===== src/rtl/alu_pkg.sv =====
// Shared definitions for the sequenced ALU: one-hot op codes, FSM state encoding
// and the quotient returned for a divide by zero.
package alu_pkg;

  localparam logic [12:0] OP_ADD  = 13'd1;
  localparam logic [12:0] OP_SUB  = 13'd2;
  localparam logic [12:0] OP_XOR  = 13'd4;
  localparam logic [12:0] OP_OR   = 13'd8;
  localparam logic [12:0] OP_AND  = 13'd16;
  localparam logic [12:0] OP_SLL  = 13'd32;
  localparam logic [12:0] OP_SRL  = 13'd64;
  localparam logic [12:0] OP_SRA  = 13'd128;
  localparam logic [12:0] OP_SLT  = 13'd256;
  localparam logic [12:0] OP_SLTU = 13'd512;
  localparam logic [12:0] OP_MUL  = 13'd1024;
  localparam logic [12:0] OP_DIV  = 13'd2048;
  localparam logic [12:0] OP_REM  = 13'd4096;

  typedef enum logic [1:0] {
    ST_IDLE = 2'd0,
    ST_MUL  = 2'd1,
    ST_DIV  = 2'd2,
    ST_DONE = 2'd3
  } state_t;

  localparam logic [63:0] DIV0_QUOT = 64'h0000_0000_FFFF_FFFF;

endpackage


===== src/rtl/alu_div_iter.sv =====
// Restoring unsigned divider, one quotient bit per cycle; the first bit resolves on the
// start cycle so o_done rises XLEN-1 cycles after the start edge. i_clear aborts the run.
module alu_div_iter #(
  parameter int XLEN = 32
) (
  input  logic            clk,
  input  logic            rst_n,
  input  logic            i_clear,
  input  logic            i_start,
  input  logic [XLEN-1:0] i_a,
  input  logic [XLEN-1:0] i_b,
  output logic            o_done,
  output logic [XLEN-1:0] o_quot,
  output logic [XLEN-1:0] o_rem
);

  localparam int CW = $clog2(XLEN + 1);

  logic [XLEN-1:0] r_rem;
  logic [XLEN-1:0] r_quot;
  logic [XLEN-1:0] r_dsr;
  logic [CW-1:0]   r_cnt;
  logic            r_run;

  logic [XLEN-1:0] w_rem_cur;
  logic [XLEN-1:0] w_dvd_cur;
  logic [XLEN-1:0] w_dsr_cur;
  logic [XLEN:0]   w_trial;
  logic [XLEN-1:0] w_diff;
  logic            w_ge;
  logic [XLEN-1:0] w_rem_nxt;
  logic [XLEN-1:0] w_quot_nxt;

  // r_quot doubles as the dividend shift register: dividend bits leave at the top
  // while quotient bits enter at the bottom.
  always_comb begin
    w_rem_cur  = i_start ? '0  : r_rem;
    w_dvd_cur  = i_start ? i_a : r_quot;
    w_dsr_cur  = i_start ? i_b : r_dsr;
    w_trial    = {w_rem_cur, w_dvd_cur[XLEN-1]};
    w_ge       = (w_trial >= {1'b0, w_dsr_cur});
    w_diff     = w_trial[XLEN-1:0] - w_dsr_cur;
    w_rem_nxt  = w_ge ? w_diff : w_trial[XLEN-1:0];
    w_quot_nxt = {w_dvd_cur[XLEN-2:0], w_ge};
  end

  always_ff @(posedge clk or negedge rst_n) begin
    if (!rst_n) begin
      r_rem  <= '0;
      r_quot <= '0;
      r_dsr  <= '0;
      r_cnt  <= '0;
      r_run  <= 1'b0;
    end else if (i_clear) begin
      r_cnt  <= '0;
      r_run  <= 1'b0;
    end else if (i_start) begin
      r_rem  <= w_rem_nxt;
      r_quot <= w_quot_nxt;
      r_dsr  <= i_b;
      r_cnt  <= CW'(XLEN - 1);
      r_run  <= 1'b1;
    end else if (r_run) begin
      if (r_cnt != '0) begin
        r_rem  <= w_rem_nxt;
        r_quot <= w_quot_nxt;
        r_cnt  <= r_cnt - 1'b1;
      end else begin
        r_run  <= 1'b0;
      end
    end
  end

  assign o_done = r_run && (r_cnt == '0);
  assign o_quot = r_quot;
  assign o_rem  = r_rem;

endmodule


===== src/rtl/alu_seq_ctrl.sv =====
// One-op-in-flight ALU sequencer; latency 1 (simple ops), MUL_LAT (mul), XLEN+1 (div/rem, or 1
// with ALU_DIV_EARLY_EN when b==0 or a<b). Result held until out_ready; accepts while idle or draining.
module alu_seq_ctrl
  import alu_pkg::*;
#(
  parameter int XLEN    = 32,
  parameter int MUL_LAT = 2,
  parameter int TAG_W   = 5
) (
  input  logic              clk,
  input  logic              rst_n,
  input  logic              flush,
  input  logic              in_valid,
  output logic              in_ready,
  input  logic [12:0]       in_op,
  input  logic [XLEN-1:0]   in_a,
  input  logic [XLEN-1:0]   in_b,
  input  logic [TAG_W-1:0]  in_tag,
  output logic              out_valid,
  input  logic              out_ready,
  output logic [2*XLEN-1:0] out_result,
  output logic [TAG_W-1:0]  out_tag,
  output logic              busy
);

  localparam int SHW = $clog2(XLEN);

  state_t              r_state;
  logic                r_out_valid;
  logic [2*XLEN-1:0]   r_result;
  logic [TAG_W-1:0]    r_tag;
  logic [XLEN-1:0]     r_a;
  logic [XLEN-1:0]     r_b;
  logic                r_is_rem;
  logic [2:0]          r_mul_cnt;

  logic                w_accept;
  logic                w_is_mul;
  logic                w_is_div;
  logic                w_div_short;
  logic                w_div_start;
  logic                w_div_done;
  logic [XLEN-1:0]     w_div_quot;
  logic [XLEN-1:0]     w_div_rem;
  logic [SHW-1:0]      w_sh;
  logic [XLEN-1:0]     w_res32;
  logic [2*XLEN-1:0]   w_alu_res;
  logic [XLEN-1:0]     w_mul_a;
  logic [XLEN-1:0]     w_mul_b;
  logic [2*XLEN-1:0]   w_mul_prod;

  assign in_ready = rst_n && !flush &&
                    ((r_state == ST_IDLE) || ((r_state == ST_DONE) && out_ready));
  assign w_accept = in_valid && in_ready;
  assign w_is_mul = (in_op == OP_MUL);
  assign w_is_div = (in_op == OP_DIV) || (in_op == OP_REM);
  assign w_sh     = in_b[SHW-1:0];

`ifdef ALU_DIV_EARLY_EN
  logic [2*XLEN-1:0] w_short_res;
  assign w_div_short = (in_b == '0) || (in_a < in_b);
  assign w_short_res = (in_op == OP_REM) ? {{XLEN{1'b0}}, in_a} :
                       (in_b == '0)      ? (2*XLEN)'(DIV0_QUOT) : '0;
`else
  assign w_div_short = 1'b0;
`endif

  assign w_div_start = w_accept && w_is_div && !w_div_short;

  // Any op code that is not exactly one of the single-cycle encodings lands in default -> 0.
  always_comb begin
    w_res32 = '0;
    case (in_op)
      OP_ADD:  w_res32 = in_a + in_b;
      OP_SUB:  w_res32 = in_a - in_b;
      OP_XOR:  w_res32 = in_a ^ in_b;
      OP_OR:   w_res32 = in_a | in_b;
      OP_AND:  w_res32 = in_a & in_b;
      OP_SLL:  w_res32 = in_a << w_sh;
      OP_SRL:  w_res32 = in_a >> w_sh;
      OP_SRA:  w_res32 = $signed(in_a) >>> w_sh;
      OP_SLT:  w_res32 = {{(XLEN-1){1'b0}}, ($signed(in_a) < $signed(in_b))};
      OP_SLTU: w_res32 = {{(XLEN-1){1'b0}}, (in_a < in_b)};
      default: w_res32 = '0;
    endcase
    w_alu_res = {{XLEN{1'b0}}, w_res32};
  end

  // One shared multiplier: live operands when MUL_LAT==1, latched ones while counting.
  assign w_mul_a    = (r_state == ST_MUL) ? r_a : in_a;
  assign w_mul_b    = (r_state == ST_MUL) ? r_b : in_b;
  assign w_mul_prod = (2*XLEN)'(w_mul_a) * (2*XLEN)'(w_mul_b);

  alu_div_iter #(.XLEN(XLEN)) u_div (
    .clk     (clk),
    .rst_n   (rst_n),
    .i_clear (flush),
    .i_start (w_div_start),
    .i_a     (in_a),
    .i_b     (in_b),
    .o_done  (w_div_done),
    .o_quot  (w_div_quot),
    .o_rem   (w_div_rem)
  );

  always_ff @(posedge clk or negedge rst_n) begin
    if (!rst_n) begin
      r_state     <= ST_IDLE;
      r_out_valid <= 1'b0;
      r_result    <= '0;
      r_tag       <= '0;
      r_a         <= '0;
      r_b         <= '0;
      r_is_rem    <= 1'b0;
      r_mul_cnt   <= '0;
    end else if (flush) begin
      r_state     <= ST_IDLE;
      r_out_valid <= 1'b0;
      r_mul_cnt   <= '0;
    end else begin
      case (r_state)
        ST_MUL: begin
          if (r_mul_cnt <= 3'd1) begin
            r_state     <= ST_DONE;
            r_out_valid <= 1'b1;
            r_result    <= w_mul_prod;
          end else begin
            r_mul_cnt   <= r_mul_cnt - 3'd1;
          end
        end
        ST_DIV: begin
          if (w_div_done) begin
            r_state     <= ST_DONE;
            r_out_valid <= 1'b1;
            r_result    <= {{XLEN{1'b0}}, (r_is_rem ? w_div_rem : w_div_quot)};
          end
        end
        ST_DONE: begin
          if (out_ready) begin
            r_state     <= ST_IDLE;
            r_out_valid <= 1'b0;
          end
        end
        default: ;
      endcase

      // An accept in DONE overrides the drain transition above.
      if (w_accept) begin
        r_a      <= in_a;
        r_b      <= in_b;
        r_tag    <= in_tag;
        r_is_rem <= (in_op == OP_REM);
        if (w_is_mul) begin
          if (MUL_LAT <= 1) begin
            r_state     <= ST_DONE;
            r_out_valid <= 1'b1;
            r_result    <= w_mul_prod;
          end else begin
            r_state     <= ST_MUL;
            r_out_valid <= 1'b0;
            r_mul_cnt   <= 3'(MUL_LAT - 1);
          end
        end else if (w_is_div && !w_div_short) begin
          r_state     <= ST_DIV;
          r_out_valid <= 1'b0;
        end
`ifdef ALU_DIV_EARLY_EN
        else if (w_is_div) begin
          r_state     <= ST_DONE;
          r_out_valid <= 1'b1;
          r_result    <= w_short_res;
        end
`endif
        else begin
          r_state     <= ST_DONE;
          r_out_valid <= 1'b1;
          r_result    <= w_alu_res;
        end
      end
    end
  end

  assign out_valid  = r_out_valid;
  assign out_result = r_result;
  assign out_tag    = r_tag;
  assign busy       = (r_state != ST_IDLE);

endmodule

===== config.mk =====
export PLATFORM = asap7
export DESIGN_NAME = alu_seq_ctrl
export DESIGN_NICKNAME = d
export VERILOG_FILES = /design/src/rtl/alu_pkg.sv /design/src/rtl/alu_div_iter.sv /design/src/rtl/alu_seq_ctrl.sv
export SDC_FILE = /design/constraint.sdc
export NUM_CORES = 2
export LEC_CHECK = 0
export BUFFER_PORTS_ARGS = -buffer_cell BUFx3_ASAP7_75t_R
export CORE_UTILIZATION = 55
export CORNER = TC
export CTS_BUF_LIST = BUFx16f_ASAP7_75t_R
export CTS_CLUSTER_SIZE = 20
export DETAILED_ROUTE_END_ITERATION = 10
export GPL_ROUTABILITY_DRIVEN = 0
export HOLD_SLACK_MARGIN = 3.0
export PLACE_DENSITY = 0.77
export SETUP_SLACK_MARGIN = 50.0
export SLEW_MARGIN = 5
export SYNTH_ARGS = -nofsm -noshare
export SYNTH_HDL_FRONTEND = slang
export SYNTH_SLANG_ARGS = --single-unit

===== constraint.sdc =====
# times in ps, capacitances in fF
create_clock -name clk -period 1388 [get_ports clk]
set_clock_uncertainty 20 [all_clocks]
set_input_delay 277.6 -clock clk [delete_from_list [all_inputs] [get_ports clk]]
set_output_delay 277.6 -clock clk [all_outputs]
set_load 0.5 [all_outputs]

Yosys cells after proc, flatten, opt, wreduce, memory -nomap -nowiden
Cells that the tools add are included.
Widths: inputs -> output; s select.
{"block": "totals", "latchBits": 0, "romBits": 0, "in_bits": 87, "elab_cells": 120, "reg_bits": 243, "ramBits": 0, "mem_count": 0, "output_inout_bits": 72}
{"block": "op_classes", "mul": 1, "n_reduce_logical": 22, "shifts": 3, "div": 0, "add_sub_neg": 5, "bitwise": 4, "n_lt_le_gt_ge": 4, "n_mux": 49, "eq_ne": 19}
{"cell": "$mux 32", "count": 13}
{"cell": "$mux 64", "count": 5}
{"cell": "$pmux 32 s10", "count": 1}
{"cell": "$pmux 64 s2", "count": 1}
{"cell": "$lt 32x32->1", "count": 2}
{"cell": "$mul 32x32->64", "count": 1}
{"cell": "$sub 32x32->32", "count": 2}
{"cell": "$ge 33x32->1", "count": 1}
{"cell": "$add 32x32->32", "count": 1}
{"cell": "$and 32x32->32", "count": 1}
{"cell": "$or 32x32->32", "count": 1}
{"cell": "$shl 32x5->32", "count": 1}
{"cell": "$shr 32x5->32", "count": 1}
{"cell": "$sshr 32x5->32", "count": 1}
{"cell": "$xor 32x32->32", "count": 1}
{"cell": "$mux 6", "count": 4}
{"cell": "$mux 3", "count": 5}
{"cell": "$eq 13x1->1 const B", "count": 1}
{"cell": "$eq 13x10->1 const B", "count": 1}
{"cell": "$eq 13x11->1 const B", "count": 1}
{"cell": "$eq 13x12->1 const B", "count": 1}
{"cell": "$eq 13x13->1 const B", "count": 1}
{"cell": "$eq 13x2->1 const B", "count": 1}
{"cell": "$eq 13x3->1 const B", "count": 1}
{"cell": "30 further kinds", "count": 58}

Logic depth before layout (Yosys ltp)
{"block": "depth", "ltp_word": 12, "depth_mapped": 43, "depth_no_buf": 33}

By module
From an unflattened synthesis, not the netlist that was laid out.
{"block": "hier_totals", "hier_cells": 7565, "area_unflattened_um2": 824.339}
{"module": "alu_seq_ctrl", "cells_per_inst": 6711, "instances": 1, "seq_area_each_um2": 53.071, "area_each_um2": 708.471}
{"module": "alu_div_iter", "cells_per_inst": 854, "instances": 1, "seq_area_each_um2": 39.045, "area_each_um2": 115.867}

Worst setup path before layout
Ideal clock, no wire load.
{"block": "synth_path", "kind": "register to register", "start": "register r_state[0]", "end": "register r_result[61] (netlist: out_result[61])", "period_less_slack_ps": 1465.0, "setup_ps": 21.7, "path_stages_with_launch": 39, "slack_ps": -77.0, "t_required_ps": 1346.3, "path_buffers": 10, "arrival_ps": 1423.3, "path_cell_list": "DFFASRHQNx1 > INVx1 > BUFx2 > NAND2x1 > BUFx2 > BUFx2 > BUFx2 > BUFx2 > BUFx2 > BUFx2 > BUFx2 > BUFx2 > NOR2x1 > AO21x1 > BUFx2 > NAND2x1 > FAx1 > FAx1 > [3 not listed] > XNOR2x2 > XOR2x2 > FAx1 > INVx1 > FAx1 > OR2x2 > MAJx2 > AND2x2 > AO22x1 > OR4x1 > AO21x1 > AND4x1 > OA21x2 > OR4x1 > AO21x1 > OA21x2 > XNOR2x2 > AO32x1"}
{"block": "synth_via", "elab_chain_cells": 8}
{"element": "from (decl)", "line": "alu_seq_ctrl.sv:28", "text": "state_t r_state;"}
{"element": "from (signal assigned)", "line": "alu_seq_ctrl.sv:108", "text": "r_state <= ST_IDLE;"}
{"element": "from (signal assigned)", "line": "alu_seq_ctrl.sv:117", "text": "r_state <= ST_IDLE;"}
{"element": "from (signal assigned)", "line": "alu_seq_ctrl.sv:124", "text": "r_state <= ST_DONE;"}
{"element": "$eq 2x1->1", "line": "alu_seq_ctrl.sv:90, alu_seq_ctrl.sv:91, alu_seq_ctrl.sv:121"}
{"element": "$mux 32, on equally long branches", "line": "alu_seq_ctrl.sv:90, alu_seq_ctrl.sv:91"}
{"element": "$mul 32x32->64", "line": "alu_seq_ctrl.sv:92", "text": "assign w_mul_prod = (2*XLEN)'(w_mul_a) * (2*XLEN)'(w_mul_b);"}
{"element": "$mux 64", "line": "alu_seq_ctrl.sv:123", "text": "if (r_mul_cnt <= 3'd1) begin"}
{"element": "$pmux 64 s2", "line": "alu_seq_ctrl.sv:121", "text": "case (r_state)"}
{"element": "$mux 64", "line": "alu_seq_ctrl.sv:163", "text": "end else if (w_is_div && !w_div_short) begin"}
{"element": "$mux 64", "line": "alu_seq_ctrl.sv:153", "text": "if (w_is_mul) begin"}
{"element": "$mux 64 (*)", "line": "alu_seq_ctrl.sv:148", "text": "if (w_accept) begin"}
{"element": "to (signal assigned)", "line": "alu_seq_ctrl.sv:126", "text": "r_result <= w_mul_prod;"}
{"element": "to (signal assigned)", "line": "alu_seq_ctrl.sv:135", "text": "r_result <= {{XLEN{1'b0}}, (r_is_rem ? w_div_rem : w_div_quot)};"}
{"element": "to (signal assigned)", "line": "alu_seq_ctrl.sv:157", "text": "r_result <= w_mul_prod;"}
{"element": "to (decl)", "line": "alu_seq_ctrl.sv:30", "text": "logic [2*XLEN-1:0] r_result;"}
Mark *: on every way between the ends. The rest lies on a longest branch, timed or not.
A chain may end at the register's enable or synchronous reset.

Worst setup path after layout
{"block": "layout_path", "start": "input in_b[7]", "end": "register r_result[61] (netlist: out_result[61])"}
{"block": "layout_via", "elab_chain_cells": 7}
{"element": "from (decl)", "line": "alu_seq_ctrl.sv:17", "text": "input logic [XLEN-1:0] in_b,"}
{"element": "$mux 32 (*)", "line": "alu_seq_ctrl.sv:91", "text": "assign w_mul_b = (r_state == ST_MUL) ? r_b : in_b;"}
{"element": "$mul 32x32->64 (*)", "line": "alu_seq_ctrl.sv:92"}
{"element": "$mux 64 (*)", "line": "alu_seq_ctrl.sv:123"}
{"element": "$pmux 64 s2 (*)", "line": "alu_seq_ctrl.sv:121"}
{"element": "$mux 64", "line": "alu_seq_ctrl.sv:163"}
{"element": "$mux 64", "line": "alu_seq_ctrl.sv:153"}
{"element": "$mux 64 (*)", "line": "alu_seq_ctrl.sv:148"}
Marked as above.

==> flow_summary.yaml <==
synth:
  synth_comb_area_leader: "simple AND/OR/NAND/NOR gates"
  netlist.area_leader.share: 0.218
  netlist_area_um2: 827
  ys_dominant_reg_cell: "DFFASRHQNx1"
  synthDistinctLibCells: 43
  postSynth.asyncResetShare: 1.00
  synthAdderAreaFrac: 0.234
  synth_area_leaders: "FAx1, DFFASRHQNx1, AND2x2, INVx1, AO21x1"
  synth-compound-area-share: 0.188
  synthXorXnorAreaFrac: 0.0824
  yosys_warnings: 1
  syn_inst: 7636
  synth_area_per_cell_um2: 0.108
  yosysTopAreaCell: "FAx1"
  ys_seq_elements: 243
  yosys.area_share.simple: 0.249
  ys_seq_area_frac: 0.111
cts:
  cts.reportedPaths.clkPinSlew_ps: 20
  root_buffer: "BUFx16f"
  cts_tree: "done"
  cts_buffer_depth: 3
  htreeDepth: 1
  cts.sinks: 243
  clock_latency_ps: 81
  cts_hold_buf: 0
  cts_inserted_buffers: 18
die:
  placementRows: 143
  core_um2: 1490
  dieArea_um2: 1660
  ioPinCount: 159
  dieHeight_um: 40.8
  initial_core_util: 0.554
  die_w_um: 40.8
worst_setup_path:
  critPathKind: "input pin to flip-flop"
  r2r_setup_slack_ps: 103
  cpMostUsedCell: "FAx1"
  cp.arrival_ps: 1336
  crit_path_max_incr_delay_ps: 89
  cp_max_fo: 8
  endpoint_kind: "flip-flop"
  critPathRequiredTime_ps: 1423
  setup.worst_path.start_class: "input pin"
  cpMaxStageDelayCell: "FAx1"
grt:
  grt_max_degree: 145
  grt_pass1_vias: 60555
  grt_use_total: 0.162
  grt-ovfl-total: 0
  grt_first_pass_wirelength_mm: 33.9
routing:
  vias: 65421
  viasPerCell: 7.96
  routed.top_layer: "M7"
  drc: 0
  drtAntennaViolNets: 0
  wl_m4_mm: 3.97
  drtIter0Drc: 1970
  wl_mm: 22.5
  dr_wl_m3_mm: 11.5
  routedLengthm2_mm: 6.13
  dr.pass1.iters: 6
  wl_per_cell_um: 2.74
layout:
  nets: 8816
  nFillCells: 7843
  area_growth_pct: 4.28
  final_cell_mix: "INVx1, AND2x2, FAx1"
  drive_gt1_frac: 0.327
  final_common_cell: "INVx1"
  antenna_cells: 0
timing:
  rsz0062_at_grt: "true"
  slew_headroom: 0.149
  finalCritPeriodShare: 0.938
  min_period_ps: 1301
  worst_pin_slew_ps: 272
  finalMaxSlewViolations: 0
  finalSetupViolCount: 0
  tns_ps: 0
  final_hold_viol_count: 0
  fmax_mhz: 768
run_status:
  status: "complete, no violations"
flow_run:
  drv_cap: 0
placement:
  hpwl_mm: 18.2
  port_buffers: 158
hold_path:
  hold_class: "flip-flop to flip-flop"
## cell families (layout without fill, tap and decap cells)
kind of cell / count (synthesis) / after routing
fa+ha+maj: 986 / 986
xor+xnor: 425 / 425
flops: 243 / 243
other cells: 1 / 243
simple gates: 2332 / 2332
buf+inv: 2217 / 2196
compound gates: 1432 / 1432
## metrics by stage
step	utilization	instance area (um^2)	hold WS (ps)	cells	setup slack, ps
floorplan	-	839	35.1	7878	50.5
global placement	0.571	853	37.8	8164	16.8
detailed placement	0.571	853	37.9	8164	0.916
CTS	0.576	861	37.6	8194	87.6
global route	0.577	863	39.4	8215	45.6
finish	0.577	863	37.1	8215	86.6
## cell type report
type	count	area, um^2	share of cell area
Timing Repair Buffer	429	42.1	0.0488
Clock buffer	19	6.09	0.00706
Multi-Input combinational cell	5175	624	0.723
Sequential cell	243	92.1	0.107
Tie cell	243	10.6	0.0123
Tap cell	358	10.4	0.0121
Clock inverter	11	1.28	0.00149
Inverter	1737	76.0	0.0881
## timing repair
item	CTS	global route
endpoints found under the setup margin	0	11
gates resized for setup	0	5
setup buffers	0	20
## layer usage
metal / up-vias / track usage
M1: 21767 / -
M3: 6345 / 0.343
M2: 36632 / 0.350
M4: 630 / 0.0568
M6: 6 / 0.00190
M7: - / 0.00170
M5: 41 / 0.0355
## registers in the layout, summed over array words and instances (netlist names)
signal / count
r_is_rem: 1
out_result: 64
u_div.r_cnt: 6
u_div.o_rem: 32
u_div.r_run: 1
r_mul_cnt: 3
out_tag: 5
r_state: 2
r_b: 32
u_div.r_dsr: 32
u_div.o_quot: 32
out_valid: 1
r_a: 32
## worst max-delay path: cells and delay by family
family,cells,cell delay [ps]
adders and majority gates,6,373
xor gates and xnor gates,3,112
buffers and inverters,4,91
and+or+nand+nor,7,239
AOI/OAI and AO/OA,7,232
## cells in the mapped netlist, types with 132 or more instances
cell type / count
OR3x1: 153
NAND2x1: 527
AND2x2: 983
FAx1: 882
AO21x1: 535
OA211x2: 169
NOR2x1: 332
OA21x2: 241
INVx1: 1737
XNOR2x2: 251
XOR2x2: 174
BUFx2: 474
AOI21x1: 132
DFFASRHQNx1: 243
## path summary, 6_finish.rpt
check / cells after the start / to / start
max: 27 / out_result[61] / in_b[7]
min: 1 / out_result[47] / out_result[47]
max reg2reg: 30 / out_result[61] / r_state[0]
min reg2reg: 1 / out_result[47] / out_result[47]
max in group asynchronous: 2 / out_result[7] / rst_n
min in group asynchronous: 1 / r_is_rem / rst_n
Power is left out: the tool's default activity adds up to more than one toggle a clock period on the data nets, which glitch-free logic cannot reach.
